<file path="src/rtl/rob_commit_unit.sv">
// rob_commit_unit: in-order reorder buffer with single-branch squash and free-list return to rename
module rob_commit_unit #(
    parameter int DEPTH = 16,
    parameter int TAG_W = $clog2(DEPTH)
) (
    input  logic             clk_i,
    input  logic             rst_ni,
    input  logic [24:0]      rinstr_i,
    input  logic [5:0]       prev_prf_idx_i,
    input  logic             prev_prf_idx_valid_i,
    input  logic             is_branch_i,
    input  logic             alloc_stall_i,
    output logic [TAG_W-1:0] alloc_tag_o,
    output logic             rob_full_o,
    output logic             rob_empty_o,
    input  logic             cmpl0_valid_i,
    input  logic             cmpl1_valid_i,
    input  logic [TAG_W-1:0] cmpl0_tag_i,
    input  logic [TAG_W-1:0] cmpl1_tag_i,
    input  logic [1:0]       br_result_i,
    output logic [7:0]       p_commit_o,
    output logic [5:0]       prev_prf_idx_o,
    output logic             prev_prf_idx_valid_o,
    output logic             branch_pending_o
);
    typedef struct packed {
        logic       valid;
        logic [5:0] idx;
        logic       ready;
    } p_reg_t;
    typedef struct packed {
        logic   valid;
        p_reg_t rd;
        p_reg_t rs1;
        p_reg_t rs2;
    } rinstr_t;

    rinstr_t          rin;
    logic             unused_rin;
    logic [DEPTH-1:0] valid_q, valid_d, done_q, done_d;
    logic [DEPTH-1:0] rdv_q, rdv_d, pv_q, pv_d, br_q, br_d;
    logic [5:0]       rd_idx_q [DEPTH];
    logic [5:0]       rd_idx_d [DEPTH];
    logic [5:0]       prev_idx_q [DEPTH];
    logic [5:0]       prev_idx_d [DEPTH];
    logic [TAG_W-1:0] head_q, head_d, tail_q, tail_d, br_tag_q, br_tag_d, flush_cnt;
    logic [TAG_W:0]   count_q, count_d;
    logic             br_pending_q, br_pending_d;
    logic             commit, alloc, resolve, mispredict;

    assign rin        = rinstr_i;
    assign unused_rin = ^{rin.rd.ready, rin.rs1, rin.rs2};
    assign rob_full_o  = count_q == (TAG_W+1)'(DEPTH);
    assign rob_empty_o = count_q == '0;
    assign alloc_tag_o = tail_q;
    assign branch_pending_o = br_pending_q;
    assign resolve    = br_result_i[1] && br_pending_q;
    assign mispredict = resolve && !br_result_i[0];
    assign commit = rst_ni && valid_q[head_q] && done_q[head_q];
    assign alloc  = rin.valid && !alloc_stall_i && !rob_full_o && !mispredict;
    assign p_commit_o = {commit, commit && rdv_q[head_q] ? rd_idx_q[head_q] : 6'd0, commit};
    assign prev_prf_idx_o = commit ? prev_idx_q[head_q] : 6'd0;
    assign prev_prf_idx_valid_o = commit && rdv_q[head_q] && pv_q[head_q] && prev_idx_q[head_q] != 6'd0;

    always_comb begin
        valid_d      = valid_q;
        done_d       = done_q;
        rdv_d        = rdv_q;
        pv_d         = pv_q;
        br_d         = br_q;
        rd_idx_d     = rd_idx_q;
        prev_idx_d   = prev_idx_q;
        head_d       = head_q + TAG_W'(commit);
        tail_d       = tail_q;
        count_d      = count_q - (TAG_W+1)'(commit);
        br_pending_d = br_pending_q && !resolve;
        br_tag_d     = br_tag_q;
        flush_cnt    = br_tag_q - head_d + TAG_W'(1);
        if (cmpl0_valid_i && valid_q[cmpl0_tag_i] && !br_q[cmpl0_tag_i])
            done_d[cmpl0_tag_i] = 1'b1;
        if (cmpl1_valid_i && valid_q[cmpl1_tag_i] && !br_q[cmpl1_tag_i])
            done_d[cmpl1_tag_i] = 1'b1;
        if (resolve)
            done_d[br_tag_q] = 1'b1;
        if (commit)
            valid_d[head_q] = 1'b0;
        // an entry is younger than the branch when it sits further from head
        if (mispredict) begin
            for (int i = 0; i < DEPTH; i++)
                if (TAG_W'(i) - head_q > br_tag_q - head_q)
                    valid_d[i] = 1'b0;
            tail_d  = br_tag_q + TAG_W'(1);
            count_d = flush_cnt == '0 ? (TAG_W+1)'(DEPTH) : {1'b0, flush_cnt};
        end
        if (alloc) begin
            valid_d[tail_q]    = 1'b1;
            done_d[tail_q]     = 1'b0;
            rdv_d[tail_q]      = rin.rd.valid;
            rd_idx_d[tail_q]   = rin.rd.idx;
            pv_d[tail_q]       = prev_prf_idx_valid_i;
            prev_idx_d[tail_q] = prev_prf_idx_i;
            br_d[tail_q]       = is_branch_i;
            tail_d             = tail_q + TAG_W'(1);
            count_d            = count_d + (TAG_W+1)'(1);
            if (is_branch_i && (!br_pending_q || resolve)) begin
                br_pending_d = 1'b1;
                br_tag_d     = tail_q;
            end
        end
    end

    always_ff @(posedge clk_i) begin
        if (!rst_ni) begin
            valid_q      <= '0;
            done_q       <= '0;
            head_q       <= '0;
            tail_q       <= '0;
            count_q      <= '0;
            br_pending_q <= 1'b0;
            br_tag_q     <= '0;
        end else begin
            valid_q      <= valid_d;
            done_q       <= done_d;
            head_q       <= head_d;
            tail_q       <= tail_d;
            count_q      <= count_d;
            br_pending_q <= br_pending_d;
            br_tag_q     <= br_tag_d;
        end
    end

    always_ff @(posedge clk_i) begin
        rdv_q      <= rdv_d;
        pv_q       <= pv_d;
        br_q       <= br_d;
        rd_idx_q   <= rd_idx_d;
        prev_idx_q <= prev_idx_d;
    end
endmodule

</file>
<file path="config.mk">
export PLATFORM = ihp-sg13g2
export DESIGN_NAME = rob_commit_unit
export DESIGN_NICKNAME = d
export VERILOG_FILES = /design/src/rtl/rob_commit_unit.sv
export SDC_FILE = /design/constraint.sdc
export NUM_CORES = 1
export LEC_CHECK = 0
export BUFFER_PORTS_ARGS = -buffer_cell sg13g2_buf_2
export CORE_MARGIN = 17
export CORE_UTILIZATION = 45
export CTS_CLUSTER_SIZE = 5
export DETAILED_ROUTE_END_ITERATION = 12
export GPL_ROUTABILITY_DRIVEN = 0
export SETUP_SLACK_MARGIN = 0.15
export SLEW_MARGIN = 20
export SYNTH_ARGS = -nofsm -noshare
export SYNTH_HDL_FRONTEND = slang
export SYNTH_SLANG_ARGS = --single-unit
</file>
<file path="constraint.sdc">
create_clock -name clk_i -period 4.48 [get_ports clk_i]
set_input_delay 0.896 -clock clk_i [delete_from_list [all_inputs] [get_ports clk_i]]
set_output_delay 0.896 -clock clk_i [all_outputs]
set_load 0.02 [all_outputs]
</file>
# Yosys cells after proc, flatten, opt, wreduce, memory -nomap -nowiden
# Index checks and enable logic that the tools add are counted.
classes:
  add_sub_neg: 24
  n_lt_le_gt_ge: 29
  eq_ne: 1
  muxes: 71
  bitwise_logic: 10
  reduce_logical: 36
op_table:
  columns: ["operator", "count"]
  rows:
  - ["$bwmux W96", 2]
  - ["$mux W16", 7]
  - ["$gt A4 B4 Y1", 16]
  - ["$or A16 B16 Y16", 4]
  - ["$bmux W6 S4", 2]
  - ["$bwmux W16", 3]
  - ["$mux W6", 7]
  - ["$and A16 B16 Y16", 2]
  - ["$bmux W1 S4", 8]
  - ["$not A16 Y16", 2]
  - ["$sub A4 B4 Y4 const A", 8]
  - ["$mux W1", 31]
  - ["$lt A4 B5 Y1 const B", 5]
  - ["$demux W6 S4", 1]
  - ["$logic_and A1 B1 Y1", 22]
  - ["$demux W1 S4", 5]
  - ["$ge A4 B1 Y1 const B", 5]
  - ["$sub A3 B4 Y4 const A", 4]
  - ["$mux W5", 3]
  - ["$add A4 B1 Y4 const B", 3]
  - ["$ge A5 B5 Y1 const B", 2]
  - ["$not A4 Y5", 2]
  - ["$logic_not A1 Y1", 8]
  - ["$mux W4", 2]
  - ["other kinds (14)", 17]
word_totals:
  register_bits: 290
  in_bits: 48
  output_inout_bits: 22
  wordCells: 213

# Longest topological paths before layout
# Gate-level depths: netlist of the first run.
logic_depth:
  ltp_word: 12
  depth_mapped: 14
  mapped_depth_nobuf: 10

# Least setup slack after synthesis of the first run
# No wires, ideal clock.
synth_path:
  path_type: "input-to-output"
  from: "input rst_ni"
  to: "output p_commit_o[1]"
  arrival_time_ps: 1947
  required_ps: 3584
  path_slack_ps: 1637
  stages: 10
  n_path_buf: 4
  cell_sequence: "buf_8 and3_1 a22oi_1 a21o_2 buf_8 inv_8 buf_8 buf_2 nand2_1 nor2b_1"
synth_between:
  elab_chain_len: 4
synth_rtl:
  columns: ["element", "line", "rtl"]
  rows:
  - ["from (decl)", "7", "input logic rst_ni,"]
  - ["$logic_and A1 B1 Y1 (2 in a row)", "59", "assign commit = rst_ni && valid_q[head_q] && done_q[head_q];"]
  - ["via commit", "49", "logic commit, alloc, resolve, mispredict;"]
  - ["$logic_and A1 B1 Y1", "61", "assign p_commit_o = {commit, commit && rdv_q[head_q] ? rd_idx_q[head_q] : 6'd0, commit};"]
  - ["$mux W6", "61", null]
  - ["to (decl)", "21", "output logic [7:0] p_commit_o,"]
# The timed path passes the listed nets, and every way through them passes these cells.

# Final worst setup path of the first run
layout_path:
  from: "register head_q[0]"
  to: "output p_commit_o[5]"
layout_between:
  elab_chain_len: 6
  elab_cells_between_ends: 14
  classes_between: "mux: 10; bitwise: 1; reduce/logical: 3"
layout_rtl:
  columns: ["element", "line", "rtl"]
  rows:
  - ["from (decl)", "46", "logic [TAG_W-1:0] head_q, head_d, tail_q, tail_d, br_tag_q, br_tag_d, flush_cnt;"]
  - ["from (signal assigned)", "116", "head_q <= '0;"]
  - ["from (signal assigned)", "124", "head_q <= head_d;"]
  - ["$bmux W1 S4", "59", null]
  - ["$mux W1 (implied by the code)", "59", null]
  - ["$logic_and A1 B1 Y1 (2 in a row)", "59", null]
  - ["$logic_and A1 B1 Y1", "61", null]
  - ["$mux W6 (*)", "61", null]
# Every way passes the cells marked *; elsewhere a longest branch is shown, timed or not. The select of a mux whose other input is x is not followed.

==> flow_summary.json, run 1 <==
{
  "status": "finished, violations left",
  "violations": "fanout limit",
  "worst_slack_ns": 0.654,
  "crit_end": "p_commit_o[5]",
  "crit_cells": 8,
  "r2r_start": "count_q[0]$_SDFF_PN0_",
  "power.internal_w": 0.00641,
  "antenna_found_initial": 0,
  "skew_ns": 0.00788,
  "top_level_ports": 70,
  "rsz0062_at_grt": "false",
  "final-setup-viol-count": 0,
  "cts_setup_buffers": 0,
  "combPwrFrac": 0.036,
  "vias": 10859,
  "path_class": "flop to output port",
  "vias_per_cell": 6.38,
  "ys_types": 42,
  "slew_headroom": 0.654,
  "finalSetupTns_ns": 0,
  "cp_num_buf_inv": 5,
  "dr_wl_metal4_um": 2190,
  "metal2Wirelength_um": 28500,
  "num_rows": 65,
  "cts.path.max_buffers": 3,
  "power.switching_w": 0.00118,
  "end_kind": "output port",
  "ys_warn_count": 1,
  "seq_area_frac_synth": 0.504,
  "syn_avg_cell_area_um2": 22.1,
  "critical_path_arrival_ns": 2.93,
  "min_path_type": "flop to flop",
  "dpl.cell_count": 1621,
  "grt_pass1_wl_um": 85000,
  "drt_iter0_drc": 661,
  "hpwl_um": 41600,
  "dieArea_mm2": 0.0809,
  "routed_wl_um": 57000,
  "tapCellCount": 0,
  "crit_slowest_cell": "buf_1",
  "clkSinkCount": 290,
  "cts-root-buf": "buf_8",
  "first_pass_iters": 4,
  "r2r_slack_ns": 1.83,
  "grt_usage": 0.0920,
  "fin_cells": 1702,
  "tightest_slew_ns": 0.867,
  "n_fill_cell": 3139,
  "cts_resized": 0,
  "core-area_mm2": 0.0613,
  "h-tree-depth": 4,
  "finalHoldViolCount": 0,
  "period_minus_slack_ns": 3.83,
  "drive_gt1_frac": 0.0917,
  "place_ws_ns": 1.04,
  "nNetsFinal": 1746,
  "grt-ovfl-total": 0,
  "drc_errors": 0,
  "diodes": 0,
  "die_h_um": 284,
  "required_ns": 3.58,
  "wl_per_cell_um": 33.5,
  "fin_crit_sh": 0.854,
  "cap_violations": 0,
  "synth_seq_cells": 290,
  "startpoint": "head_q[0]$_SDFF_PN0_",
  "cts.clk_slew.worst_paths_ns": 0.02,
  "maxClockFrequency_mhz": 261,
  "drv_fanout": 1,
  "path_max_fanout": 8,
  "cp_cell_sequence": "buf_1 -> buf_1 -> buf_1 -> buf_1 -> mux4_1 -> mux4_1 -> nor2b_1 -> buf_2",
  "wl_metal3_um": 26300,
  "syn2layout_area_growth_pct": 21.1,
  "r2r.worst_path.cells": 8,
  "cp-start-kind": "flop",
  "clockPowerShare": 0.476,
  "power_density_mw_per_mm2": 222,
  "reg2reg_to": "rd_idx_q[26]$_DFFE_PP_",
  "ant_nets": 0,
  "vdd_drop_max_uv": 3030,
  "syn_inst": 1278,
  "sw_frac_of_total": 0.155,
  "die_x_um": 284,
  "crit_family": "buffers and inverters",
  "syn_area_mm2": 0.0282,
  "clkLatencyLatePin_ns": 0.39,
  "finalMaxSlewViolations": 0,
  "critical_path.max_stage_delay_ns": 0.41,
  "postCtsHoldBufs": 0,
  "grt_pass1_vias": 11411,
  "timing.critical_path.mode_cell": "buf_1",
  "p_seq_frac": 0.488,
  "grt_max_degree": 17,
  "tritoncts": "built",
  "cts_made_buffers": 75,
  "p_leak_nw": 1940,
  "io_buffers": 52,
  "start_util": 0.460
}
state kept, by name, summed over array words and instances, names as in the netlist:
| signal | flops |
|---|---|
| branch_pending_o | 1 |
| valid_q | 16 |
| br_q | 16 |
| alloc_tag_o | 4 |
| prev_idx_q | 96 |
| br_tag_q | 4 |
| pv_q | 16 |
| head_q | 4 |
| count_q | 5 |
| rd_idx_q | 96 |
| done_q | 16 |
| rdv_q | 16 |
area by class of cell:
type	count	area, µm²	share of cell area
clock buffers	81	3650	0.107
inverters	27	172	0.00505
multi-input cells	825	12500	0.367
flip-flops and latches	290	14200	0.416
tie cells	290	2100	0.0616
repair buffers	189	1480	0.0432
power groups by stage:
| stage | combinational (W) | sequential (W) | clock [W] |
|---|---|---|---|
| after floorplan | 0.000213 | 0.00371 | 0 |
| after global placement | 0.000264 | 0.00373 | 0 |
| after detailed placement | 0.000267 | 0.00373 | 0 |
| after CTS | 0.000269 | 0.00371 | 0.00362 |
| after global routing | 0.000302 | 0.00371 | 0.00374 |
| final | 0.000273 | 0.00371 | 0.00361 |
synth_stat cells:
library cell,number,area [µm²]
and3_1,10,127
inv_8,1,18.1
a21oi_2,1,14.5
o21ai_1,45,408
or2_1,4,36.3
nand2b_1,17,154
nor2b_1,27,245
or3_2,1,14.5
nand2_2,2,21.8
and2_1,27,245
xor2_1,4,58.1
and4_1,2,29.0
inv_4,2,21.8
buf_2,38,345
buf_4,5,72.6
nand4_1,4,43.5
mux2_1,245,4450
a221oi_1,38,552
nand3b_1,2,25.4
inv_1,23,125
a21o_2,1,14.5
buf_8,7,165
nand2_1,78,566
or3_1,1,12.7
mux2_2,4,79.8
nor4_1,6,65.3
buf_16,2,90.7
nor3_1,18,163
xnor2_1,25,363
mux4_1,86,3280
nor2_2,2,21.8
inv_2,1,7.26
a21o_1,11,140
a22oi_1,8,86.8
dfrbpq_1,290,14200
nor2_1,65,472
tiehi,1,7.26
buf_1,83,602
a21oi_1,68,617
nor4_2,2,43.5
or4_1,2,29.0
nand3_1,19,172
worst reg2reg max path: stages (launching register included):
cell	delay (ns)
dfrbpq_1	0.22
nor4_1	0.11
and2_1	0.11
nor4_1	0.53
and2_1	0.26
and2_1	0.26
nand3_1	0.58
buf_1	0.30
mux2_1	0.18
worst min-delay path by stage:
stage	slack [ns]	cells past startpoint	to	start
floorplan	0.29	2	valid_q[11]$_SDFF_PN0_	valid_q[11]$_SDFF_PN0_
global placement	0.31	1	rd_idx_q[89]$_DFFE_PP_	rd_idx_q[89]$_DFFE_PP_
detailed placement	0.31	1	rd_idx_q[42]$_DFFE_PP_	rd_idx_q[42]$_DFFE_PP_
CTS	0.32	1	rd_idx_q[91]$_DFFE_PP_	rd_idx_q[91]$_DFFE_PP_
global route	0.32	1	prev_idx_q[58]$_DFFE_PP_	prev_idx_q[58]$_DFFE_PP_
finish	0.31	1	rd_idx_q[20]$_DFFE_PP_	rd_idx_q[20]$_DFFE_PP_
kinds of logic (layout without fill, tap and decap cells):
logic type / count (synthesis) / in the layout / synth area share
other: 1 / 290 / 0.000257
XOR/XNOR: 29 / 29 / 0.0149
flip-flops: 290 / 290 / 0.504
multiplexers: 335 / 335 / 0.277
buffers and inverters: 162 / 297 / 0.0513
AO/OA/AOI/OAI: 172 / 172 / 0.0650
AND/OR/NAND/NOR: 289 / 289 / 0.0882
per-layer routing:
metal / vias up / part of all wire / global-route usage
Metal1: 5504 / - / -
Metal2: 5057 / 0.50 / 0.214
Metal3: 296 / 0.46 / 0.156
Metal4: 2 / 0.038 / 0.00371
Metal5: - / 0.00037 / 0
layout by cell type, fill, tap and decap left out, types with 2 or more instances in the layout:
master	netlist	final
dfrbpq_1	290	290
tiehi	1	290
mux2_1	245	245
buf_1	83	131
mux4_1	86	86
buf_16	2	80
nand2_1	78	78
a21oi_1	68	68
nor2_1	65	65
buf_2	38	58
o21ai_1	45	45
a221oi_1	38	38
and2_1	27	27
nor2b_1	27	27
xnor2_1	25	25
inv_1	23	23
nand3_1	19	19
nor3_1	18	18
nand2b_1	17	17
a21o_1	11	11
and3_1	10	10
a22oi_1	8	8
nor4_1	6	6
mux2_2	4	4
or2_1	4	4
nand4_1	4	4
xor2_1	4	4
inv_4	2	2
nand3b_1	2	2
nor2_2	2	2
or4_1	2	2
nand2_2	2	2
and4_1	2	2
nor4_2	2	2
metrics by stage:
stage	instance area (µm²)	hold WS, ns	power, W	util
6_report	34200	0.313	0.00759	0.557
5_1_grt	34200	0.321	0.00776	0.557
4_1_cts	34200	0.316	0.00760	0.557
3_5_place_dp	30500	0.309	0.00400	0.497
3_3_place_gp	30500	0.308	0.00399	0.497
2_1_floorplan	30300	0.286	0.00393	-
Note: power is estimated with default switching activity, not from simulation.
==> run 2, diff against run 1 <==
==> constraint.sdc (replaced) <==
create_clock -name clk_i -period 4.5 [get_ports clk_i]
set_input_delay 0.9 -clock clk_i [delete_from_list [all_inputs] [get_ports clk_i]]
set_output_delay 0.9 -clock clk_i [all_outputs]
set_load 0.02 [all_outputs]
==> run 2 against run 1 <==
The run still ends with fanout limit unresolved; flip-flop and latch count did not move; critical endpoint is now p_commit_o[6]; worst setup slack improved by 0.081 ns; die area did not move; power fell by 0.46%; largest power group unchanged; first-iteration DRC count fell by 1.8%; core utilization barely moved.
==> flow_summary.json, run 2 (synthesis results as in run 1) <==
{
  "postCtsHoldBufs": 0,
  "wl_per_cell_um": 33.5,
  "first_pass_iters": 4,
  "drive_gt1_frac": 0.0906,
  "reg_top3": "prev_idx_q x96, rd_idx_q x96",
  "cts.path.max_buffers": 3,
  "n_fill_cell": 3130,
  "io_buffers": 52,
  "antenna_found_initial": 0,
  "drc_errors": 0,
  "grt_usage": 0.0921,
  "critical_path.max_stage_delay_ns": 0.39,
  "cp-start-kind": "flop",
  "tapCellCount": 0,
  "cts.clk_slew.worst_paths_ns": 0.02,
  "ant_nets": 0,
  "p_seq_frac": 0.488,
  "grt_max_degree": 17,
  "timing.critical_path.mode_cell": "buf_1",
  "tritoncts": "built",
  "combPwrFrac": 0.036,
  "grt_pass1_wl_um": 85400,
  "use_metal4": 0.00710,
  "fin_crit_sh": 0.837,
  "die_x_um": 284,
  "use_metal2": 0.217,
  "p_leak_nw": 1940,
  "drv_fanout": 1,
  "clkSinkCount": 290,
  "grt-busiest-layer": "Metal2",
  "syn2layout_area_growth_pct": 21.1,
  "routed_wl_um": 56900,
  "core-area_mm2": 0.0613,
  "period_minus_slack_ns": 3.77,
  "cp_cell_sequence": "buf_1 -> buf_1 -> mux4_1 -> mux2_2 -> nand3b_1 -> a21o_2 -> inv_8 -> buf_1 -> nand2_1 -> nor2b_1 -> buf_2",
  "finalHoldViolCount": 0,
  "violations": "fanout limit",
  "slew_headroom": 0.657,
  "cts-root-buf": "buf_8",
  "min_path_type": "flop to flop",
  "end_kind": "output port",
  "sw_frac_of_total": 0.155,
  "grt-ovfl-total": 0,
  "cap_violations": 0,
  "diodes": 0,
  "dieArea_mm2": 0.0809,
  "die_h_um": 284,
  "start_util": 0.460,
  "status": "finished, violations left",
  "fin_cells": 1700,
  "cts_resized": 0,
  "critical_path_arrival_ns": 2.87,
  "path_max_fanout": 8,
  "power.switching_w": 0.00117,
  "cts_setup_buffers": 0,
  "nNetsFinal": 1744,
  "final-setup-viol-count": 0,
  "hpwl_um": 42100,
  "finalMaxSlewViolations": 0,
  "num_rows": 65,
  "vias_per_cell": 6.35,
  "clkLatencyLatePin_ns": 0.39,
  "skew_ns": 0.0135,
  "required_ns": 3.60,
  "grtUsagemetal3": 0.151,
  "most-common-layout-cells": "dfrbpq_1, tiehi, mux2_1",
  "grt_pass1_vias": 11422,
  "vdd_drop_max_uv": 2960,
  "rsz0062_at_grt": "false",
  "top_level_ports": 70,
  "clockPowerShare": 0.475,
  "finalSetupTns_ns": 0,
  "power_density_mw_per_mm2": 221,
  "crit_slowest_cell": "nand2_1",
  "tightest_slew_ns": 0.860,
  "cts_made_buffers": 75,
  "vias": 10793,
  "power.internal_w": 0.00638,
  "maxClockFrequency_mhz": 266,
  "dpl.cell_count": 1619,
  "path_class": "flop to output port",
  "drt_iter0_drc": 649,
  "h-tree-depth": 4
}
## run 2: metrics by stage
| step | total power, W | setup WS [ns] | hold WS (ns) | area, µm² | utilization |
|---|---|---|---|---|---|
| after detailed placement | 0.00398 | 1.03 | 0.309 | 30500 | 0.497 |
| final | 0.00755 | 0.735 | 0.314 | 34100 | 0.557 |
| after global routing | 0.00772 | 0.466 | 0.322 | 34100 | 0.557 |
| after floorplan | 0.00391 | 1.65 | 0.286 | 30300 | - |
| after global placement | 0.00397 | 1.03 | 0.308 | 30500 | 0.497 |
| after CTS | 0.00756 | 0.657 | 0.316 | 34100 | 0.557 |
## run 2: power by group through the flow
stage	sequential [W]	combinational (W)	clock, W
floorplan	0.00370	0.000212	0
global placement	0.00371	0.000263	0
detailed placement	0.00371	0.000268	0
CTS	0.00369	0.000271	0.00360
global route	0.00370	0.000301	0.00372
finish	0.00369	0.000273	0.00359
## run 2: layout make-up
class	instances	area, µm²	area share
clock buffer	81	3650	0.107
inverter	27	172	0.00505
multi-input combinational	825	12500	0.367
sequential	290	14200	0.416
tie	290	2100	0.0616
timing repair buffer	187	1470	0.0430
## run 2: per-layer routing
| layer | up-vias | wire [µm] |
|---|---|---|
| Metal4 | 2 | 2510 |
| Metal1 | 5497 | - |
| Metal5 | - | 32 |
| Metal2 | 5029 | 28600 |
| Metal3 | 265 | 25800 |
## run 2: worst max-delay path: cells and delay by family (launching register included)
family / cells / cell delay (ns)
compound gates: 1 / 0.26
buf+inv: 5 / 0.92
flops: 1 / 0.21
mux: 2 / 0.37
simple gates: 3 / 0.71
## run 2: worst paths after layout
path | from | to | slack [ns] | cells past startpoint
setup / recovery | head_q[0]$_SDFF_PN0_ | p_commit_o[6] | 0.73 | 11
hold / removal | prev_idx_q[92]$_DFFE_PP_ | prev_idx_q[92]$_DFFE_PP_ | 0.31 | 1
setup reg to reg | head_q[0]$_SDFF_PN0_ | count_q[4]$_SDFF_PN0_ | 1.80 | 11
hold reg to reg | prev_idx_q[92]$_DFFE_PP_ | prev_idx_q[92]$_DFFE_PP_ | 0.31 | 1
